### config.mk
export PLATFORM = ihp-sg13g2
export DESIGN_NAME = mem_port_flat
export DESIGN_NICKNAME = d
export VERILOG_FILES = /design/src/rtl/mem_port_if.sv /design/src/rtl/mem_port.sv /design/src/flat_wrapper.sv
export SDC_FILE = /design/constraint.sdc
export NUM_CORES = 1
export LEC_CHECK = 0
export ABC_CLOCK_PERIOD_IN_PS = 1300
export BUFFER_PORTS_ARGS = -buffer_cell sg13g2_buf_4
export CELL_PAD_IN_SITES_DETAIL_PLACEMENT = 1
export CELL_PAD_IN_SITES_GLOBAL_PLACEMENT = 2
export CORE_UTILIZATION = 34
export DETAILED_ROUTE_END_ITERATION = 7
export GPL_TIMING_DRIVEN = 0
export PLACE_DENSITY_LB_ADDON = 0.1
export SLEW_MARGIN = 30
export SYNTH_ARGS = -nofsm -noshare
export SYNTH_HDL_FRONTEND = slang
export SYNTH_SLANG_ARGS = --single-unit
### constraint.sdc
create_clock -name clk -period 1.3 [get_ports clk]
set_input_delay 0.13 -clock clk [delete_from_list [all_inputs] [get_ports clk]]
set_output_delay 0.13 -clock clk [all_outputs]
set_load 0.02 [all_outputs]
### src/rtl/mem_port_if.sv
// Bus between the memory-access stage and the unified instruction/data memory.
// The stage drives request, write enable, address and write data; memory returns read data and ack.
interface mem_port_if;
   logic        mem_req;
   logic        mem_we;
   logic [31:0] mem_addr;
   logic [31:0] mem_wdata;
   logic [31:0] mem_rdata;
   logic        mem_ack;

   modport master (
      output mem_req,
      output mem_we,
      output mem_addr,
      output mem_wdata,
      input  mem_rdata,
      input  mem_ack
   );

   modport slave (
      input  mem_req,
      input  mem_we,
      input  mem_addr,
      input  mem_wdata,
      output mem_rdata,
      output mem_ack
   );
endinterface

### src/rtl/mem_port.sv
// Memory-access stage: latches the address into a req/ack bus cycle and captures fetched or loaded
// data into IR or MDR. Stalls the controller from the request cycle until ack, timeout or misalign.
module mem_port #(
   parameter int unsigned MAX_WAIT = 255
) (
   input  logic        clk,
   input  logic        rst,
   input  logic        IorD,
   input  logic        MemWrite,
   input  logic        IRWrite,
   input  logic [31:0] PC,
   input  logic [31:0] ALUOut,
   input  logic [31:0] WriteData,
   output logic [31:0] IR,
   output logic [31:0] MDR,
   output logic        stall,
   output logic        bus_err,
   mem_port_if.master  bus
);

   localparam logic [7:0] WAIT_LIMIT = 8'(MAX_WAIT);

   typedef enum logic {
      IDLE,
      BUSY
   } state_t;

   state_t      state_q;
   state_t      state_d;

   logic        acc;
   logic [31:0] req_addr;
   logic        aligned;

   logic        start;
   logic        misalign;
   logic        done;
   logic        timeout;

   logic [7:0]  wait_cnt;
   logic        is_data_q;

   assign acc      = IRWrite | IorD;
   assign req_addr = IorD ? ALUOut : PC;
   assign aligned  = (req_addr[1:0] == 2'b00);

   always_ff @(posedge clk or negedge rst) begin
      if (!rst) begin
         state_q <= IDLE;
      end else begin
         state_q <= state_d;
      end
   end

   // wait_cnt counts BUSY cycles already spent without ack; the access is
   // aborted in the first BUSY cycle that finds MAX_WAIT of them behind it.
   always_comb begin
      state_d  = state_q;
      stall    = 1'b0;
      start    = 1'b0;
      misalign = 1'b0;
      done     = 1'b0;
      timeout  = 1'b0;
      case (state_q)
         IDLE: begin
            if (acc) begin
               if (aligned) begin
                  start   = 1'b1;
                  stall   = 1'b1;
                  state_d = BUSY;
               end else begin
                  misalign = 1'b1;
               end
            end
         end
         BUSY: begin
            if (bus.mem_ack) begin
               done    = 1'b1;
               state_d = IDLE;
            end else if (wait_cnt == WAIT_LIMIT) begin
               timeout = 1'b1;
               state_d = IDLE;
            end else begin
               stall = 1'b1;
            end
         end
         default: begin
            state_d = IDLE;
         end
      endcase
      if (!rst) begin
         stall = 1'b0;
      end
   end

   always_ff @(posedge clk or negedge rst) begin
      if (!rst) begin
         bus.mem_req   <= 1'b0;
         bus.mem_we    <= 1'b0;
         bus.mem_addr  <= 32'h0;
         bus.mem_wdata <= 32'h0;
         is_data_q     <= 1'b0;
         wait_cnt      <= 8'h0;
      end else if (start) begin
         bus.mem_req   <= 1'b1;
         bus.mem_we    <= IorD & MemWrite;
         bus.mem_addr  <= req_addr;
         bus.mem_wdata <= WriteData;
         is_data_q     <= IorD;
         wait_cnt      <= 8'h0;
      end else if (done || timeout) begin
         bus.mem_req <= 1'b0;
         bus.mem_we  <= 1'b0;
      end else if (state_q == BUSY) begin
         wait_cnt <= wait_cnt + 8'h1;
      end
   end

   // Stores complete without capturing anything; the kind of access was latched at BUSY entry.
   always_ff @(posedge clk or negedge rst) begin
      if (!rst) begin
         IR  <= 32'h0;
         MDR <= 32'h0;
      end else if (done) begin
         if (!is_data_q) begin
            IR <= bus.mem_rdata;
         end else if (!bus.mem_we) begin
            MDR <= bus.mem_rdata;
         end
      end
   end

   always_ff @(posedge clk or negedge rst) begin
      if (!rst) begin
         bus_err <= 1'b0;
      end else if (misalign || timeout) begin
         bus_err <= 1'b1;
      end
   end

endmodule

### src/flat_wrapper.sv
// flat-port wrapper written by rule: the top's interface ports become plain ports
module mem_port_flat 
#(
   parameter int unsigned MAX_WAIT = 255
)
  (clk, rst, IorD, MemWrite, IRWrite, PC, ALUOut, WriteData, IR, MDR, stall, bus_err, bus_mem_req, bus_mem_we, bus_mem_addr, bus_mem_wdata, bus_mem_rdata, bus_mem_ack);
  mem_port_if bus_i ();
  input  logic clk;
  input  logic rst;
  input  logic IorD;
  input  logic MemWrite;
  input  logic IRWrite;
  input  logic [31:0] PC;
  input  logic [31:0] ALUOut;
  input  logic [31:0] WriteData;
  output logic [31:0] IR;
  output logic [31:0] MDR;
  output logic stall;
  output logic bus_err;
  output wire logic [$bits(bus_i.mem_req)-1:0] bus_mem_req;
  output wire logic [$bits(bus_i.mem_we)-1:0] bus_mem_we;
  output wire logic [$bits(bus_i.mem_addr)-1:0] bus_mem_addr;
  output wire logic [$bits(bus_i.mem_wdata)-1:0] bus_mem_wdata;
  input wire logic [$bits(bus_i.mem_rdata)-1:0] bus_mem_rdata;
  input wire logic [$bits(bus_i.mem_ack)-1:0] bus_mem_ack;
  assign bus_mem_req = bus_i.mem_req;
  assign bus_mem_we = bus_i.mem_we;
  assign bus_mem_addr = bus_i.mem_addr;
  assign bus_mem_wdata = bus_i.mem_wdata;
  assign bus_i.mem_rdata = bus_mem_rdata;
  assign bus_i.mem_ack = bus_mem_ack;
  mem_port #(.MAX_WAIT(MAX_WAIT)) u_core (.clk(clk), .rst(rst), .IorD(IorD), .MemWrite(MemWrite), .IRWrite(IRWrite), .PC(PC), .ALUOut(ALUOut), .WriteData(WriteData), .IR(IR), .MDR(MDR), .stall(stall), .bus_err(bus_err), .bus(bus_i));
endmodule
==> reports/results.tsv, run 1 <==
stage	metric	value	unit
status	status	finished with violations	
status	violations	max-fanout violations	
yosys	synth_area	0.01097	mm²
grt	grt_pass1_vias	5557	
yosys	synth_area_per_cell	26.37	µm²
floorplan	start_util	34.49	%
route	routedWlPerCell	35.22	µm
sta	setup_viol	0	
grt	grt_overflow_total	0	
pwr	leakage	0.9933	µW
sta	fin_crit_sh	98.55	%
setup_path	cp_max_fo	3	
finish	antennaDiodeCount	0	
sta	relSlewSlack	88.14	%
sta	rsz0062_at_grt	true	
setup_path	worst_setup_path_start_kind	register	
floorplan	fp.dieW	214.6	µm
sta	timing_worst_slew_pin_value	297.4	ps
route	drtPass1Iterations	4	
finish	final_layout_size_suffix_gt1_share	41.38	%
route	wl	30220	µm
grt	antenna_found_initial	0	
route	ant_nets	0	
clock_tree	cts.sinks	141	
floorplan	boundaryPins	266	
grt	grt_pass1_wl	44730	µm
yosys	synthCells	416	
yosys	synth_seq_cells	141	
route	routed_via_density	5.502	
floorplan	coreArea	0.03181	mm²
sta	clock_skew	5.794	ps
floorplan	dieHeight	214.6	µm
finish	final_common_cell	buf_4	
finish	area_growth	63.42	%
setup_path	cp.required	1170	ps
yosys	synthDistinctLibCells	27	
yosys	yosys_warnings	1	
sta	hold_viol_final	0	
pwr	vdd_ir_drop_max	14.21	mV
place	placed_area	0.01512	mm²
floorplan	taps	0	
clock_tree	root_buffer	buf_8	
run	cap_violations	0	
grt	grt_max_degree	17	
setup_path	critical_path_class	register to output pin	
clock_tree	cts_buffers	49	
sta	drv_fanout	1	
finish	layout_common_cells	buf_4, mux2_1, dfrbpq_1	
place	hpwlAfterDp	23380	µm
place	place_inst	724	
sta	holdWs	51.98	ps
place	gp_congestion	0.6070	
route	num_vias	4721	
route	drc	0	
clock_tree	clk_pin_slew	30	ps
yosys	yosysSeqAreaShare	62.96	%
pwr	power_density	1034	mW/mm²
finish	fin_nets	981	
finish	fin_area	0.01793	mm²
yosys	syn-num-nets	550	
yosys	synth_top_area_share	62.96	%
yosys	yosys-top-cells-area	dfrbpq_1, mux2_1, buf_8, o21ai_1, buf_2	
sta	period_minus_slack	1281	ps
floorplan	die_area	0.04607	mm²
finish	layoutNonFillerInstCount	858	
finish	fillers	1854	
clock_tree	cts_tree	done	
setup_path	cp-end-kind	output pin	
place	io_buffers	263	
sta	slew_viol_final	0	
place	pre_cts_ws	-370.2	ps
floorplan	rows	47	
finish	multiInputGateArea	0.003620	mm²
grt	grt_usage	8.853	%
setup_path	cp.arrival	1150	ps
clock_tree	clk_latency	370	ps
worst_hold_path	hp-class	input pin to register	
clock_tree	cts-htree-levels	5	
route	first_iter_violations	186	
finish	seq_area	0.006911	mm²
yosys	yosys.area.top_type	dfrbpq_1	
sta	timing.fmax	780.5	MHz
sta	setup_ws	18.84	ps
clock_tree	clock_path_buffers	3	
kinds of logic after synthesis:
family | share of synthesized area, %
muxes | 25.80
DFF | 62.96
and+or+nand+nor | 4.399
buffers and inverters | 4.134
AOI/OAI and AO/OA | 2.712
path summary, 6_finish.rpt:
| kind | startpoint | end | slack, ps | depth (start not counted) |
|---|---|---|---|---|
| setup / recovery | u_core.state_q | stall | 20 | 7 |
| hold / removal | ALUOut[29] | u_core.bus.mem_addr[29] | 50 | 3 |
| setup reg to reg | u_core.state_q | u_core.bus.mem_wdata[21] | 50 | 8 |
| hold reg to reg | u_core.bus.mem_addr[0] | u_core.bus.mem_addr[0] | 280 | 1 |
| max in group asynchronous | rst | u_core.bus.mem_wdata[8] | 370 | 5 |
| min in group asynchronous | rst | u_core.MDR[25] | 130 | 2 |
cell type report:
cell class | instances | share of cell area [%]
clock buffers | 49 | 8.389
clock inverters | 13 | 0.3947
repair buffers | 386 | 30.15
inverters | 10 | 0.3744
multi-input cells | 235 | 20.19
plain buffers | 24 | 1.963
flip-flops and latches | 141 | 38.54
power by group:
group | internal, µW | switching [µW]
sequential | 7990 | 618
clock | 3680 | 1610
combinational | 2640 | 1990
stage by stage:
stage	setup TNS, ps	power, µW	util, %
finish	0	18530	56.37
global route	-393.9	19260	56.37
CTS	-567.9	18680	56.57
detailed placement	-8806	13160	47.52
global placement	-251.3	13030	46.49
floorplan	0	10450	-
routing by layer:
metal	part of all wire, %	GRT usage (%)	up-vias	routed length [µm]
Metal1	-	-	2478	-
Metal2	53	21.39	2226	15940
Metal3	47	14.65	17	14110
Metal4	0.53	0	0	159
Metal5	0	0	-	0
synthesized netlist by cell type, drive strengths merged:
| library cell | n |
|---|---|
| a21o | 3 |
| a21oi | 8 |
| and2 | 4 |
| and3 | 2 |
| and4 | 4 |
| buf | 30 |
| dfrbpq | 141 |
| inv | 10 |
| mux2 | 156 |
| nand2 | 6 |
| nand3 | 11 |
| nand4 | 3 |
| nor2 | 6 |
| nor2b | 1 |
| nor3 | 5 |
| nor4 | 2 |
| o21ai | 20 |
| or2 | 1 |
| or3 | 2 |
| or4 | 1 |
timing repair:
action,CTS,global route
setup buffers,10,4
hold endpoints to repair,99,0
pin swaps,3,4
hold buffers,66,0
resized for setup,22,12
endpoints found under the setup margin,55,79
critical path, stage by stage (launching register included):
cell and delay [ps]:
dfrbpq_2 210, inv_8 30, o21ai_1 50, or2_1 140, buf_8 100, buf_16 70, a21oi_2 80, buf_8 90
flip-flops by register name, indices dropped and copies added, names as in the netlist:
signal,count
u_core.bus.mem_addr,32
u_core.MDR,32
u_core.IR,32
u_core.bus_err,1
u_core.bus.mem_req,1
u_core.is_data_q,1
u_core.bus.mem_wdata,32
u_core.bus.mem_we,1
u_core.state_q,1
u_core.wait_cnt,8
Note: power is estimated with default switching activity, not from simulation.
==> run 2: changes to the inputs <==
- SETUP_SLACK_MARGIN: unset -> 0.05
==> run 2 against run 1 <==
The run ends with max-fanout violations, negative setup slack unresolved. Sequential share of layout area decreased by 0.25 points. Via count increased by 0.61%. Count of clock-buffer cells in the layout unchanged. Critical path depth unchanged. Setup slack got worse by 80 ps. Non-clock buffer count increased by 6. Core utilization increased by 0.35 points. Clock skew increased by 0.99 ps. Largest cell class unchanged.
==> reports/results.tsv, run 2 (synthesized netlist as in run 1, its figures left out) <==
stage	metric	value	unit	change
route	num_vias	4750		was 4721
place	place_inst	724		unchanged
sta	clock_skew	6.786	ps	was 5.794 ps
finish	layoutNonFillerInstCount	864		was 858
sta	period_minus_slack	1361	ps	was 1281 ps
finish	final_layout_size_suffix_gt1_share	41.78	%	was 41.38%
floorplan	fp.dieW	214.6	µm	unchanged
clock_tree	cts-htree-levels	5		unchanged
sta	relSlewSlack	88.51	%	was 88.14%
grt	antenna_found_initial	0		unchanged
setup_path	crit_slowest_cell	and4_1		was dfrbpq_2
finish	fin_nets	987		was 981
place	gp_congestion	0.6070		unchanged
finish	fillers	1847		was 1854
clock_tree	clk_pin_slew	30	ps	about the same
setup_path	slowest_delay	180	ps	was 210 ps
clock_tree	root_buffer	buf_8		unchanged
finish	layout_common_cells	buf_4, mux2_1, dfrbpq_1		unchanged
route	first_iter_violations	169		was 186
route	wl_metal3	14110	µm	about the same
sta	drv_fanout	1		unchanged
clock_tree	cts.sinks	141		unchanged
route	drtPass1Iterations	4		unchanged
finish	antennaDiodeCount	0		unchanged
clock_tree	clk_latency	370	ps	about the same
floorplan	boundaryPins	266		unchanged
clock_tree	cts_tree	done		unchanged
sta	timing_worst_slew_pin_value	288.1	ps	was 297.4 ps
route	metal2Wirelength	16040	µm	was 15940 µm
grt	grt_pass1_wl	44880	µm	was 44730 µm
finish	final_common_cell	buf_4		unchanged
floorplan	taps	0		unchanged
floorplan	rows	47		unchanged
route	drc	0		unchanged
sta	fin_crit_sh	104.7	%	was 98.55%
grt	grt_overflow_total	0		unchanged
pwr	leakage	0.9890	µW	was 0.9933 µW
sta	hold_viol_final	0		unchanged
route	routedWlPerCell	35.12	µm	was 35.22 µm
setup_path	cp.required	1170	ps	about the same
place	io_buffers	263		unchanged
route	route.metal4.wl	202	µm	was 159 µm
floorplan	start_util	34.49	%	unchanged
clock_tree	clock_path_buffers	3		unchanged
clock_tree	cts_buffers	49		unchanged
setup_path	critPathBufInv	3		was 4
sta	timing.fmax	734.7	MHz	was 780.5 MHz
setup_path	cp.arrival	1230	ps	was 1150 ps
route	wl	30350	µm	was 30220 µm
setup_path	cp_max_fo	8		was 3
sta	slew_viol_final	0		unchanged
floorplan	dieHeight	214.6	µm	unchanged
finish	area_growth	64.45	%	was 63.42%
status	violations	max-fanout violations, negative setup slack		was max-fanout violations
floorplan	die_area	0.04607	mm²	unchanged
worst_hold_path	hp-class	input pin to register		unchanged
sta	setup_ws	-61.19	ps	was 18.84 ps
setup_path	path_cells	buf_2, buf_2, and4_1, a21oi_2, nand2_2, a21oi_2, buf_8		was inv_8, o21ai_1, or2_1, buf_8, buf_16, a21oi_2, buf_8
place	pre_cts_ws	-370.2	ps	unchanged
setup_path	r2r_setup_slack	-10	ps	was 50 ps
setup_path	worst_setup_path_start_kind	register		unchanged
sta	rsz0062_at_grt	true		unchanged
pwr	power_density	1028	mW/mm²	was 1034 mW/mm²
sta	setup_viol	5		was 0
setup_path	critical_path_class	register to output pin		unchanged
route	routed_via_density	5.498		was 5.502
floorplan	coreArea	0.03181	mm²	unchanged
setup_path	cp-end-kind	output pin		unchanged
route	ant_nets	0		unchanged
run	cap_violations	0		unchanged
grt	grt_pass1_vias	5568		was 5557
grt	grt_max_degree	17		unchanged
pwr	vdd_ir_drop_max	20.02	mV	was 14.21 mV
grt	grt_usage	8.880	%	was 8.853%
setup_path	cp_top_family	buffers and inverters		unchanged
place	hpwlAfterDp	23380	µm	unchanged
status	status	finished with violations		unchanged
==> run 2: layout make-up <==
class | instances | area [µm²] | area share [%]
Multi-Input combinational cell | 235 | 3623 | 20.08
Clock inverter | 13 | 70.76 | 0.3922
Clock buffer | 49 | 1504 | 8.337
Timing Repair Buffer | 386 | 5423 | 30.06
Inverter | 10 | 67.13 | 0.3721
Buffer | 30 | 444.5 | 2.464
Sequential cell | 141 | 6909 | 38.29
==> run 2: timing repair <==
action,4_1_cts,5_1_grt
hold buffers,66,0
setup buffers,11,3
pin swaps,3,3
hold endpoints to repair,98,0
gates resized for setup,31,9
endpoints found under the setup margin,104,93
==> run 2: layer usage <==
layer | track usage [%] | share of wire, % | vias to the layer above
Metal1 | - | - | 2488
Metal5 | 0 | 0 | -
Metal3 | 14.68 | 46 | 38
Metal2 | 21.48 | 53 | 2224
Metal4 | 0 | 0.67 | 0
==> run 2: report_power, final <==
group | switching (µW) | internal [µW] | total, µW
Clock | 1600 | 3670 | 5280
Sequential | 588 | 7990 | 8580
Combinational | 2030 | 2660 | 4690
==> run 2: tightest hold or removal path, delay by kind of cell <==
| family | cells | cell delay (ps) |
|---|---|---|
| mux | 2 | 160 |
| buf+inv | 1 | 60 |
==> run 2: worst paths after layout <==
| kind | from | to | cells past startpoint |
|---|---|---|---|
| max | u_core.wait_cnt[0] | stall | 7 |
| min | ALUOut[29] | u_core.bus.mem_addr[29] | 3 |
| max reg2reg | u_core.state_q | u_core.bus.mem_wdata[21] | 10 |
| min reg2reg | u_core.bus.mem_addr[0] | u_core.bus.mem_addr[0] | 1 |
| max in group asynchronous | rst | u_core.bus.mem_wdata[8] | 5 |
| min in group asynchronous | rst | u_core.MDR[25] | 2 |
==> run 2: per-stage QoR <==
| step | hold slack [ps] | util, % | cell area [µm²] | power (µW) | TNS [ps] |
|---|---|---|---|---|---|
| CTS | 40.39 | 56.73 | 18040 | 18680 | -826.9 |
| global placement | 268.7 | 46.49 | 14790 | 13030 | -251.3 |
| finish | 52.45 | 56.72 | 18040 | 18550 | -84.46 |
| detailed placement | 270.1 | 47.52 | 15120 | 13160 | -8806 |
| floorplan | 225.6 | - | 10970 | 10450 | 0 |
| global route | 32.21 | 56.72 | 18040 | 19270 | -932.1 |
